### src/rtl/icache_refill_pkg.sv
// Shared definitions for the I-cache line refill engine: FSM state
// encodings, data-word width and counter-width helpers.
package icache_refill_pkg;

   typedef enum logic [1:0] {
      IDLE  = 2'd0,
      FETCH = 2'd1,
      RESP  = 2'd2
   } state_t;

   localparam int WORD_W = 32;

   // Width of the per-word wait counter; at least one bit even when MEM_WAIT is 0.
   function automatic int wait_width(input int mem_wait);
      return (mem_wait > 0) ? $clog2(mem_wait + 1) : 1;
   endfunction

   // Total line width in bits for a given number of words per line.
   function automatic int line_width(input int words);
      return WORD_W * words;
   endfunction

endpackage

### src/rtl/icache_refill.sv
// icache_refill: on an I-cache miss, fetches one full line from the
// word-addressed instruction memory as single-word reads and hands the
// assembled line to the cache over a valid/ready response handshake.
// Optional build macro CRITICAL_WORD_FIRST_EN: the fetch starts at the
// requested word and wraps, and a crit_valid pulse marks its capture.
module icache_refill
   import icache_refill_pkg::*;
#(
   parameter int ADDR_W         = 10,
   parameter int WORDS_PER_LINE = 4,
   parameter int MEM_WAIT       = 1
)(
   input  logic                                clock,
   input  logic                                reset,
   input  logic                                req_valid,
   output logic                                req_ready,
   input  logic [ADDR_W-1:0]                   req_addr,
   output logic                                resp_valid,
   input  logic                                resp_ready,
   output logic [ADDR_W-1:0]                   resp_base,
   output logic [line_width(WORDS_PER_LINE)-1:0] resp_line,
   output logic [WORD_W-1:0]                   resp_word,
   output logic                                mem_ren,
   output logic                                mem_wen,
   output logic [ADDR_W-1:0]                   mem_addr,
   input  logic [WORD_W-1:0]                   mem_dout
`ifdef CRITICAL_WORD_FIRST_EN
   ,
   output logic                                crit_valid
`endif
);

   localparam int OFF_W  = $clog2(WORDS_PER_LINE);
   localparam int WAIT_W = wait_width(MEM_WAIT);

   state_t                               state_r;
   state_t                               state_s;
   logic [ADDR_W-1:0]                    base_r;
   logic [OFF_W-1:0]                     req_off_r;
   logic [OFF_W-1:0]                     cur_off_r;
   logic [OFF_W-1:0]                     word_cnt_r;
   logic [WAIT_W-1:0]                    wait_cnt_r;
   logic [WORDS_PER_LINE-1:0][WORD_W-1:0] line_r;
   logic [OFF_W-1:0]                     start_off_s;
   logic                                 accept_s;
   logic                                 capture_s;
   logic                                 last_s;

   assign accept_s  = req_valid && (state_r == IDLE);
   assign capture_s = (state_r == FETCH) && (wait_cnt_r == WAIT_W'(MEM_WAIT));
   assign last_s    = capture_s && (word_cnt_r == OFF_W'(WORDS_PER_LINE - 1));

`ifdef CRITICAL_WORD_FIRST_EN
   assign start_off_s = req_addr[OFF_W-1:0];
`else
   assign start_off_s = {OFF_W{1'b0}};
`endif

   // The base keeps its offset bits zero, so line addresses never carry out of the line.
   assign resp_base = base_r;
   assign resp_line = line_r;
   assign resp_word = line_r[req_off_r];
   assign mem_wen   = 1'b0;

   // State register.
   always_ff @(posedge clock or negedge reset) begin
      if (!reset) begin
         state_r <= IDLE;
      end else begin
         state_r <= state_s;
      end
   end

   // Next-state decode.
   always_comb begin
      state_s = state_r;
      case (state_r)
         IDLE: begin
            if (accept_s) state_s = FETCH;
            else          state_s = IDLE;
         end
         FETCH: begin
            if (last_s) state_s = RESP;
            else        state_s = FETCH;
         end
         RESP: begin
            if (resp_ready) state_s = IDLE;
            else            state_s = RESP;
         end
         default: state_s = IDLE;
      endcase
   end

   // Handshake and memory-port outputs decoded from the current state and offset.
   always_comb begin
      req_ready  = 1'b0;
      resp_valid = 1'b0;
      mem_ren    = 1'b0;
      mem_addr   = {ADDR_W{1'b0}};
      case (state_r)
         IDLE:  req_ready = 1'b1;
         FETCH: begin
            mem_ren  = 1'b1;
            mem_addr = {base_r[ADDR_W-1:OFF_W], cur_off_r};
         end
         RESP:  resp_valid = 1'b1;
         default: req_ready = 1'b0;
      endcase
   end

   // Request latch, wait/word counters and line buffer capture.
   always_ff @(posedge clock or negedge reset) begin
      if (!reset) begin
         base_r     <= {ADDR_W{1'b0}};
         req_off_r  <= {OFF_W{1'b0}};
         cur_off_r  <= {OFF_W{1'b0}};
         word_cnt_r <= {OFF_W{1'b0}};
         wait_cnt_r <= {WAIT_W{1'b0}};
         line_r     <= {(WORDS_PER_LINE*WORD_W){1'b0}};
      end else begin
         case (state_r)
            IDLE: begin
               if (accept_s) begin
                  base_r     <= {req_addr[ADDR_W-1:OFF_W], {OFF_W{1'b0}}};
                  req_off_r  <= req_addr[OFF_W-1:0];
                  cur_off_r  <= start_off_s;
                  word_cnt_r <= {OFF_W{1'b0}};
                  wait_cnt_r <= {WAIT_W{1'b0}};
               end
            end
            FETCH: begin
               if (capture_s) begin
                  line_r[cur_off_r] <= mem_dout;
                  cur_off_r         <= cur_off_r + OFF_W'(1);
                  word_cnt_r        <= word_cnt_r + OFF_W'(1);
                  wait_cnt_r        <= {WAIT_W{1'b0}};
               end else begin
                  wait_cnt_r <= wait_cnt_r + WAIT_W'(1);
               end
            end
            default: begin
               wait_cnt_r <= {WAIT_W{1'b0}};
            end
         endcase
      end
   end

`ifdef CRITICAL_WORD_FIRST_EN
   logic crit_r;

   // One-cycle pulse following the edge that captures the first (requested) word.
   always_ff @(posedge clock or negedge reset) begin
      if (!reset) begin
         crit_r <= 1'b0;
      end else begin
         crit_r <= capture_s && (word_cnt_r == {OFF_W{1'b0}});
      end
   end

   assign crit_valid = crit_r;
`endif

endmodule

### config.mk
export PLATFORM = asap7
export DESIGN_NAME = icache_refill
export DESIGN_NICKNAME = d
export VERILOG_FILES = /design/src/rtl/icache_refill_pkg.sv /design/src/rtl/icache_refill.sv
export SDC_FILE = /design/constraint.sdc
export NUM_CORES = 1
export LEC_CHECK = 0
export BUFFER_PORTS_ARGS = -buffer_cell BUFx4_ASAP7_75t_R
export CAP_MARGIN = 0
export CORE_MARGIN = 1
export CORE_UTILIZATION = 50
export CORNER = TC
export CTS_BUF_LIST = BUFx8_ASAP7_75t_R
export DETAILED_ROUTE_END_ITERATION = 7
export PLACE_DENSITY = 0.86
export RECOVER_POWER = 100
export SYNTH_ARGS = -nofsm -noshare
export SYNTH_HDL_FRONTEND = slang
export SYNTH_SLANG_ARGS = --single-unit
### constraint.sdc
# times in ps, capacitances in fF
create_clock -name clock -period 240 [get_ports clock]
set_clock_uncertainty 20 [all_clocks]
set_input_delay 0 -clock clock [delete_from_list [all_inputs] [get_ports clock]]
set_output_delay 0 -clock clock [all_outputs]
set_load 0.5 [all_outputs]
Word-level counts from Yosys, hierarchy flattened
Cells that the tools add are included.
W data, S select, Z words.

operators by class
  $add $sub $neg = 3
  order comparisons = 3
  equal/unequal tests = 5
  muxes and demuxes = 21
  reduce and logical (&&, ||, !) cells = 9

operators with widths
  cell                   count
  $bwmux W128            1
  $bmux W32 S2           1
  $demux W32 S2          1
  $mux W32               2
  $mux W10               1
  $mux W2                5
  $pmux W2 S2            2
  $lt A2 B3 Y1 const B   2
  $mux W1                6
  $pmux W2 S3            1
  $add A2 B1 Y2 const B  2
  $eq A2 B2 Y1 const B   2
  $logic_and A1 B1 Y1    4
  $ne A2 B2 Y1 const B   2
  $reduce_and A2 Y1      2
  $reduce_and A3 Y1      1
  $eq A2 B1 Y1 const B   1
  $ge A2 B1 Y1 const B   1
  $logic_not A2 Y1       1
  $pmux W1 S2            1
  $reduce_bool A2 Y1     1
  $add A1 B1 Y1 const B  1

storage, ports and cells
  register bits = 145
  bits of input ports = 46
  output and inout port bits = 184
  logic and storage cells = 51

Depth between registers and ports, before layout
Gate-level depths: netlist of run 1.

  word-level depth = 5
  gate-level depth with buffers = 6
  gate-level depth less buffers = 4

Worst setup path after synthesis of run 1
No wires, ideal clock.

  kind = register -> register
  start point = register state_r[1]
  end point = register line_r (netlist bit resp_line[32])
  library setup time = 18.8 ps
  data arrival time = 228.5 ps
  required time = 201.2 ps
  path slack = -27.3 ps
  stages on the path, launching flop included = 7
  buffers on the path = 2
  clock period less this slack = 267.3 ps
  cell sequence = DFFASRHQNx1 -> INVx2 -> OR5x1 -> BUFx6f -> BUFx12f -> NAND2x1 -> OA21x2

between the ends
  longest elaborated chain between the ends = 3

ends and longest elaborated chain
  element                                 RTL line                                   source
  start, declared                         icache_refill.sv:36                        state_t state_r;
  start signal, assigned                  icache_refill.sv:70                        state_r <= state_s;
  $eq A2 B1 Y1 (*)                        icache_refill.sv:50, icache_refill.sv:121
  $logic_and A1 B1 Y1                     icache_refill.sv:50                        assign capture_s = (state_r == FETCH) && (wait_cnt_r == WAIT_W'(MEM_WAIT));
  $reduce_and A2 Y1 (no source line) (*)  -
  end signal, assigned                    icache_refill.sv:119                       line_r <= {(WORDS_PER_LINE*WORD_W){1'b0}};
  end signal, assigned by index           icache_refill.sv:133                       line_r[cur_off_r] <= mem_dout;
  end, declared                           icache_refill.sv:43                        logic [WORDS_PER_LINE-1:0][WORD_W-1:0] line_r;

Mark *: on every way between the ends. The rest lies on a longest branch, timed or not.
A chain may end at the register's enable or synchronous reset.

Worst setup path after layout of run 1
  start point = register req_off_r[0]
  end point = output resp_word[2]

between the ends
  longest elaborated chain between the ends = 2

ends and longest elaborated chain
  element                         RTL line              source
  start, declared                 icache_refill.sv:39   logic [OFF_W-1:0] req_off_r;
  start signal, assigned          icache_refill.sv:115  req_off_r <= {OFF_W{1'b0}};
  start signal, assigned          icache_refill.sv:125  req_off_r <= req_addr[OFF_W-1:0];
  $bmux W32 S2                    icache_refill.sv:62   assign resp_word = line_r[req_off_r];
  $mux W32 (implied by the code)  icache_refill.sv:62
  end, declared                   icache_refill.sv:22   output logic [WORD_W-1:0] resp_word,

No other way between the ends. The select of a mux whose other input is x is not followed.

==> results of run 1 <==
kinds of logic (layout without fill, tap and decap cells):
kind of cell	after synthesis	in the layout	synth area share, %
other	2	148	0.0779
buffers and inverters	202	673	11.7
flip-flops	145	145	48.9
AND/OR/NAND/NOR	229	230	18.0
AO/OA/AOI/OAI	244	244	21.3
flip-flops by register name, summed over array words and instances (netlist names):
signal / flops
state_r: 2
wait_cnt_r: 1
resp_base: 8
req_off_r: 2
cur_off_r: 2
resp_line: 128
word_cnt_r: 2
worst reg2reg max path: cells and delay by family, from the launching register on:
family / cells / stage delay, ps
buffers and inverters: 3 / 71
AO/OA/AOI/OAI: 1 / 24
flip-flops: 1 / 70
AND/OR/NAND/NOR: 2 / 92
Yosys cell counts, types with 5 or more instances:
cell         number  area (sq um)
AND2x2           11         0.962
AND3x1           11         0.962
AO21x1          107          9.36
BUFx12f           9          2.36
BUFx2            29          2.11
BUFx4f           10          1.17
BUFx6f            7          1.02
DFFASRHQNx1     145          55.0
INVx1           143          6.25
NAND2x1         129          11.3
NOR2x1           66          5.77
OA211x2          32          3.73
OA21x2           99          10.1
OAI21x1           5         0.583
OR3x1             5         0.437
cell type report:
cell class,instances,area [sq um]
multi-input cells,474,52.3
well taps,110,3.21
flip-flops and latches,145,55.0
repair buffers,495,52.2
clock inverters,13,1.66
tie cells,148,6.47
clock buffers,19,3.32
inverters,146,6.55
fillers,756,41.4
repair_timing:
action / 4_1_cts / 5_1_grt
cloned: 29 / 4
setup buffers: 33 / 11
gates resized for setup: 204 / 112
hold buffers: 161 / 2
pin swaps: 24 / 23
endpoints found under the hold margin: 290 / 2
endpoints found under the setup margin: 183 / 189
per-stage QoR:
step	hold WS, ps	area (sq um)	util, %
after CTS	0.120	176	79.2
after global routing	0.339	181	81.4
after detailed placement	-2.55	144	64.7
after global placement	-1.59	144	64.7
after floorplan	-41.2	119	-
final	2.42	181	81.4
layer usage:
layer / wire length [microns] / share of wire [%] / up-vias
M1: - / - / 3650
M2: 1030 / 28 / 5632
M3: 1990 / 55 / 1031
M4: 480 / 13 / 184
M5: 134 / 3.7 / 0
M6: 0 / 0 / 0
M7: 0 / 0 / -
worst min-delay path by stage:
stage,from,to,slack (ps)
CTS,mem_dout[7],resp_line[7],0.1
floorplan,reset,cur_off_r[0],-41
finish,mem_dout[10],resp_line[10],2
global placement,reset,resp_line[25],-2
global route,mem_dout[17],resp_line[17],0.3
detailed placement,reset,resp_line[25],-3
report_power, final:
| group | switching (W) | total [W] | internal [W] |
|---|---|---|---|
| Sequential | 0.000465 | 0.00172 | 0.00126 |
| Combinational | 0.00137 | 0.00359 | 0.00223 |
| Clock | 0.000310 | 0.000608 | 0.000297 |
==> summary.md, run 1 <==
| Metric | Value |
|---|---|
| Min Tclk post-route | 314 ps |
| FF-to-FF path depth | 6 |
| Hold path depth | 5 |
| Setup WS pre-CTS | -24.6 ps |
| Die X | 17.0 microns |
| Measured slew at the worst slew-check pin | 193 ps |
| Syn Inst Count | 822 |
| Routed Antenna Nets | 0 |
| Worst-skew pair later-pin latency | 64 ps |
| Worst flop-to-flop path endpoint | resp_line[35] |
| Sequential fraction of the synthesis area | 48.9% |
| Final Non-Filler Cells | 1550 |
| Setup violators final | 179 |
| First-pass GRT wire length | 5.20 mm |
| Maximum clock rate | 3.19 GHz |
| Initial Utilization | 50.6% |
| CP arrival | 294 ps |
| Worst r2r src | cur_off_r[1] |
| Routed len/inst | 2.34 microns |
| Setup ws final | -73.9 ps |
| CP Max Fanout | 14 |
| GRT Max-Usage Layer | M3 |
| Rel. slew slack | 39.8% |
| GRT Overall Usage | 14.5% |
| Final period utilization | 131% |
| Slew Limit Fails | 0 |
| Slowest CP cell | DFFASRHQNx1 |
| Commonest non-fill, non-tap cells in the layout | BUFx4, BUFx2, DFFASRHQNx1, TIEHIx1, INVx1 |
| Pleak | 158 nW |
| Clk sinks | 145 |
| Fin. Hold Viols | 0 |
| Reg-to-reg slack, setup | -55 ps |
| Iteration-0 DRC Markers | 254 |
| Largest net degree at the start of global routing | 38 |
| # rows | 55 |
| Global Route M2 Usage | 30.4% |
| Hpwl dp | 1.90 mm |
| Share of post-route cells with drive strength above 1 | 55.3% |
| Routed wire length | 3.63 mm |
| GPL Wtd Cong | 0.549 |
| Core ar. | 222 sq um |
| Prevailing post-synth register cell | DFFASRHQNx1 |
| CP endpoint kind | output pin |
| CP bufs+invs | 3 |
| M4 Resource Use GR | 3.95% |
| Count of boundary I/O pins | 230 |
| Clk pin slew, worst setup/hold paths | 18 ps |
| Final nets | 1473 |
| VDD IR max | 0.0113 V |
| Htree depth | 4 |
| Router iterations before antenna repair | 4 |
| Root Driver | BUFx8 |
| Pwr dens | 32800 nW/um^2 |
| FFs w/ async S/R, synth | 100% |
| Setup TNS | -7729 ps |
| Failing checks | negative setup slack |
| Critical path origin | req_off_r[0] |
| M3 Use GR | 32.1% |
| Max_cap viols | 0 |
| Distinct cells, synth | 23 |
| Worst Hold Class | in2reg |
| Yosys reg bits | 145 |
| Power, Total | 0.00592 W |
| DRC Markers | 0 |
| Critical path startpoint category | register |
| Post-synthesis instance area | 112 sq um |
| Synth warnings | 1 |
| Vias in the first global route | 9737 |
| Delay-heaviest family, CP | buffers and inverters |
| Area growth from synthesis to final layout | 60.8% |
| CP Cell Sequence | BUFx10 > BUFx3 > NAND2x1 > OA211x2 > AO21x1 > BUFx4 |
| Outcome | finished with violations |
| RSZ-0062 raised after global routing | true |
| GR Overflow Total | 0 |
| Vias per Instance | 6.77 |
| Die Ht | 17.0 microns |
| Antenna Cells | 0 |
| Mapped Avg Cell Area | 0.137 sq um |
| Critical path class | reg2out |
| Worst path depth | 6 |
| CTS Buf Count | 17 |
| CTS tree | built |
| Delay of the slowest critical-path stage | 60 ps |
| Crit path to | resp_word[2] |
| Commonest non-fill, non-tap cell in the layout | BUFx4 |
| Die area | 289 sq um |
| DR vias | 10.5k |
| Clk buf depth | 2 |
| Port buffer count | 226 |
| CP Data Required Time | 220 ps |
| Placed insts | 1296 |
No activity file was read; power rests on OpenSTA's default activity.
==> run 2: changes to the inputs <==
--- a/config.mk
+++ b/config.mk
@@ -12,6 +12,7 @@
 export CORNER = TC
 export CTS_BUF_LIST = BUFx8_ASAP7_75t_R
 export DETAILED_ROUTE_END_ITERATION = 7
+export MAX_ROUTING_LAYER = M5
 export PLACE_DENSITY = 0.86
 export RECOVER_POWER = 100
 export SYNTH_ARGS = -nofsm -noshare
==> constraint.sdc (replaced) <==
# times in ps, capacitances in fF
create_clock -name clock -period 240 [get_ports clock]
set_clock_uncertainty 20 [all_clocks]
set_input_delay 36 -clock clock [delete_from_list [all_inputs] [get_ports clock]]
set_output_delay 36 -clock clock [all_outputs]
set_load 0.5 [all_outputs]
==> summary.md, run 2 (same netlist as run 1, synthesis figures left out) <==
| Metric | Value |
|---|---|
| Outcome | finished with violations |
| Failing checks | negative setup slack |
| Worst flop-to-flop path endpoint | resp_line[79] |
| Count of boundary I/O pins | 230 |
| Core Util, Final | 81.8% |
| Setup TNS | -9077 ps |
| Maximum clock rate | 2.86 GHz |
| CP endpoint kind | output pin |
| Worst Hold Class | in2reg |
| Pleak | 163 nW |
| Measured slew at the worst slew-check pin | 153 ps |
| Slew Limit Fails | 0 |
| # rows | 55 |
| Area growth from synthesis to final layout | 61.8% |
| Delay of the slowest critical-path stage | 64 ps |
| Pwr dens | 34100 nW/um^2 |
| CP Cell Sequence | BUFx6f > BUFx6f > NAND2x1 > OA211x2 > AO21x1 > BUFx4 |
| Core ar. | 222 sq um |
| Commonest non-fill, non-tap cells in the layout | BUFx4, DFFASRHQNx1, TIEHIx1 |
| Rel. slew slack | 52.1% |
| Router iterations before antenna repair | 4 |
| Die area | 289 sq um |
| Worst-skew pair later-pin latency | 64 ps |
| HP Start | mem_dout[26] |
| Final period utilization | 146% |
| RSZ-0062 raised after global routing | true |
| Detail Route M4 WL | 450 microns |
| Clk pin slew, worst setup/hold paths | 19 ps |
| DRC Markers | 0 |
| Routed Antenna Nets | 0 |
| Vias in the first global route | 9326 |
| Final nets | 1480 |
| CTS tree | built |
| Hold path depth | 3 |
| Filler cells | 770 |
| GR Overflow Total | 0 |
| Setup violators final | 193 |
| FF-to-FF path depth | 6 |
| Fin. Hold Viols | 0 |
| Antenna Cells | 0 |
| Hpwl dp | 1.93 mm |
| Worst r2r src | cur_off_r[0] |
| GRT Overall Usage | 18.0% |
| Max_cap viols | 0 |
| Clk buf depth | 2 |
| M3 WL | 1.97 mm |
| CP Data Required Time | 184 ps |
| Routed len/inst | 2.32 microns |
| GPL Wtd Cong | 0.608 |
| Htree depth | 4 |
| Final Non-Filler Cells | 1555 |
| Share of post-route cells with drive strength above 1 | 56.5% |
| Crit-path most repeated cell | BUFx6f |
| Iteration-0 DRC Markers | 205 |
| End point of the worst hold path | resp_line[26] |
| Die X | 17.0 microns |
| Setup ws final | -110 ps |
| First-pass GRT wire length | 4.98 mm |
| DR vias | 10.5k |
| Reg-to-reg slack, setup | -50 ps |
| Initial Utilization | 50.6% |
| Number of flip-flops in the largest register | 128 |
| Clk sinks | 145 |
| Routed wire length | 3.62 mm |
| DRT M2 WL | 1.03 mm |
| Hold slack final | 1.51 ps |
| Largest net degree at the start of global routing | 33 |
| Root Driver | BUFx8 |
| VDD IR max | 0.0103 V |
| Min Tclk post-route | 350 ps |
| Critical path startpoint category | register |
| Commonest non-fill, non-tap cell in the layout | BUFx4 |
| Placed insts | 1311 |
| Port buffer count | 226 |
| CTS Buf Count | 17 |
| Critical path class | reg2out |
| Slowest CP cell | DFFASRHQNx1 |
| CP arrival | 294 ps |
| Die Ht | 17.0 microns |
| CP Max Fanout | 16 |
| Vias per Instance | 6.76 |
-- run 2: final cells by class --
cell class                      count  area (sq um)  share of cell area (%)
Tap cell                          110          3.21                    1.76
Inverter                          146          7.00                    3.85
Multi-Input combinational cell    473          51.0                    28.1
Sequential cell                   145          55.0                    30.2
Timing Repair Buffer              503          54.9                    30.2
Clock inverter                     11         0.802                   0.441
Clock buffer                       19          3.32                    1.83
Tie cell                          148          6.47                    3.56
-- run 2: how the worst max path moves through the flow --
stage	from	end	slack, ps	depth (start not counted)
2_1_floorplan	state_r[1]	resp_line[32]	-27	6
3_3_place_gp	req_off_r[0]	resp_word[26]	-35	6
3_5_place_dp	req_off_r[0]	resp_word[15]	-37	6
4_1_cts	req_off_r[0]	resp_word[26]	-105	6
5_1_grt	req_off_r[0]	resp_word[23]	-118	6
6_report	req_off_r[0]	resp_word[23]	-110	6
-- run 2: critical path: cells and delay by family (launching register included) --
kind	cells	cell delay, ps
buf+inv	3	88
flops	1	64
compound gates	2	61
simple gates	1	12
-- run 2: stage by stage --
stage               power [W]  worst slack, ps  cell area [sq um]
global placement      0.00448            -34.8                145
finish                0.00621             -110                182
floorplan             0.00335            -27.3                119
global route          0.00637             -118                182
CTS                   0.00566             -105                170
detailed placement    0.00453            -37.3                145
-- run 2: per-layer routing --
| layer | part of all wire (%) | GRT usage [%] |
|---|---|---|
| M2 | 29 | 28.9 |
| M3 | 55 | 30.5 |
| M4 | 12 | 3.77 |
| M5 | 4.4 | 4.07 |
| M6 | 0 | - |
| M7 | 0 | - |
-- run 2: power breakdown --
part / leakage (nW) / switching, W / internal, W
registers: 26.1 / 0.000334 / 0.00125
logic: 131 / 0.00157 / 0.00248
clock network: 5.38 / 0.000280 / 0.000284
total: 163 / 0.00218 / 0.00402
-- run 2: repair_timing --
| item | CTS | global route |
|---|---|---|
| setup endpoints to repair | 195 | 266 |
| pin swaps | 25 | 34 |
| cloned | 29 | 2 |
| hold endpoints to repair | 171 | 21 |
| gates resized for setup | 240 | 140 |
| hold buffers | 52 | 16 |
| setup buffers | 43 | 88 |
==> run 3: changes to the inputs <==
--- a/config.mk
+++ b/config.mk
@@ -15,6 +15,8 @@
 export MAX_ROUTING_LAYER = M5
 export PLACE_DENSITY = 0.86
 export RECOVER_POWER = 100
+export SKIP_LAST_GASP = 1
+export SLEW_MARGIN = 20
 export SYNTH_ARGS = -nofsm -noshare
 export SYNTH_HDL_FRONTEND = slang
 export SYNTH_SLANG_ARGS = --single-unit
==> summary.md, run 3 (same netlist as run 1, synthesis figures left out) <==
| Metric | Value |
|---|---|
| Initial Utilization | 50.6% |
| Hold path depth | 3 |
| Slowest CP cell | DFFASRHQNx1 |
| Delay-heaviest family, CP | buffers and inverters |
| Routed Antenna Nets | 0 |
| Router iterations before antenna repair | 4 |
| Critical path class | reg2out |
| Pwr dens | 34300 nW/um^2 |
| VDD IR max | 0.0105 V |
| Outcome | finished with violations |
| Die X | 17.0 microns |
| Worst flop-to-flop path endpoint | resp_line[84] |
| Worst Hold Class | in2reg |
| Area growth from synthesis to final layout | 63.0% |
| Pleak | 166 nW |
| Core ar. | 222 sq um |
| Routed wire length | 3.77 mm |
| CTS Buf Count | 17 |
| Final period utilization | 148% |
| Failing checks | negative setup slack |
| Slew Limit Fails | 0 |
| Delay of the slowest critical-path stage | 67 ps |
| Commonest non-fill, non-tap cells in the layout | BUFx4, DFFASRHQNx1, TIEHIx1 |
| GR Overflow Total | 0 |
| Crit-path most repeated cell | BUFx6f |
| Placed insts | 1311 |
| CP Max Fanout | 16 |
| Core Util, Final | 82.5% |
| CP Data Required Time | 184 ps |
| GPL Wtd Cong | 0.608 |
| CP arrival | 298 ps |
| Commonest non-fill, non-tap cell in the layout | BUFx4 |
| Iteration-0 DRC Markers | 243 |
| Clk pin slew, worst setup/hold paths | 19 ps |
| CP bufs+invs | 3 |
| RSZ-0062 raised after global routing | true |
| CP endpoint kind | output pin |
| Maximum clock rate | 2.82 GHz |
| Die Ht | 17.0 microns |
| Vias in the first global route | 9341 |
| Vias per Instance | 6.78 |
| Clk sinks | 145 |
| DR vias | 10.6k |
| Die area | 289 sq um |
| Worst-skew pair later-pin latency | 64 ps |
| GRT Overall Usage | 18.0% |
| Worst r2r src | state_r[0] |
| Final Non-Filler Cells | 1565 |
| CP Cell Sequence | BUFx6f > BUFx6f > NAND2x1 > OA211x2 > AO21x1 > BUFx4 |
| Routed len/inst | 2.41 microns |
| # rows | 55 |
| Setup WS pre-CTS | -37.3 ps |
| HP Start | mem_dout[13] |
| Setup violators final | 197 |
| Reg-to-reg slack, setup | -58 ps |
| Fin. Hold Viols | 0 |
| Critical path startpoint category | register |
| Number of flip-flops in the largest register | 128 |
| Setup ws final | -114 ps |
| Port buffer count | 226 |
| Share of post-route cells with drive strength above 1 | 56.8% |
| Count of boundary I/O pins | 230 |
| End point of the worst hold path | resp_line[13] |
| Antenna Cells | 0 |
| Final nets | 1490 |
| Clk buf depth | 2 |
| Rel. slew slack | 49.3% |
| FF-to-FF path depth | 6 |
| Largest net degree at the start of global routing | 33 |
| DRC Markers | 0 |
| CTS tree | built |
| Root Driver | BUFx8 |
| Min Tclk post-route | 354 ps |
| Hpwl dp | 1.93 mm |
| Measured slew at the worst slew-check pin | 162 ps |
| First-pass GRT wire length | 4.96 mm |
| Htree depth | 4 |
| Max_cap viols | 0 |
| Filler cells | 794 |
-- run 3: cell type report --
type                            count  area [sq um]  area share [%]
Timing Repair Buffer              513          56.4            30.8
Sequential cell                   145          55.0            30.0
Multi-Input combinational cell    473          51.0            27.8
Inverter                          146          7.00            3.82
Tie cell                          148          6.47            3.53
Clock buffer                       19          3.32            1.81
Tap cell                          110          3.21            1.75
Clock inverter                     11         0.802           0.438
-- run 3: what timing repair did --
item	in CTS	in global routing
setup buffers	43	94
endpoints found under the setup margin	195	267
gates resized for setup	239	143
cloned	29	4
hold buffers	52	16
pin swaps	23	31
hold endpoints to repair	171	27
-- run 3: per-layer routing --
layer	GRT usage (%)	vias to the layer above	wire length [microns]
M7	-	-	0
M5	3.95	0	183
M3	30.4	1056	2020
M6	-	0	0
M2	29.1	5694	1070
M1	-	3678	-
M4	3.67	187	500
-- run 3: worst max path at each step --
| stage | from | end | slack, ps | cells after the start |
|---|---|---|---|---|
| after floorplan | state_r[1] | resp_line[32] | -27 | 6 |
| after global placement | req_off_r[0] | resp_word[26] | -35 | 6 |
| after detailed placement | req_off_r[0] | resp_word[15] | -37 | 6 |
| after CTS | req_off_r[0] | resp_word[26] | -105 | 6 |
| final | req_off_r[0] | resp_word[24] | -114 | 6 |
| after global routing | req_off_r[0] | resp_word[23] | -124 | 6 |
-- run 3: worst register-to-register path, stage by stage, from the launching register on --
cell and delay (ps):
DFFASRHQNx1 66, BUFx3 29, OR5x2 69, BUFx6f 29, BUFx12f 22, NAND2x2 21
OA21x2 22
-- run 3: per-stage QoR --
stage	total power [W]	hold WS (ps)	area [sq um]	TNS (ps)
floorplan	0.00335	-5.16	119	-2381
global placement	0.00448	39.3	145	-3101
detailed placement	0.00453	40.5	145	-3440
CTS	0.00566	0.0171	170	-8582
global route	0.00644	-1.41	183	-11061
finish	0.00628	1.68	183	-10091
-- run 3: report_power, final --
part / switching, W / internal, W
Sequential: 0.000338 / 0.00126
Clock: 0.000277 / 0.000284
Combinational: 0.00160 / 0.00252
Total: 0.00221 / 0.00406
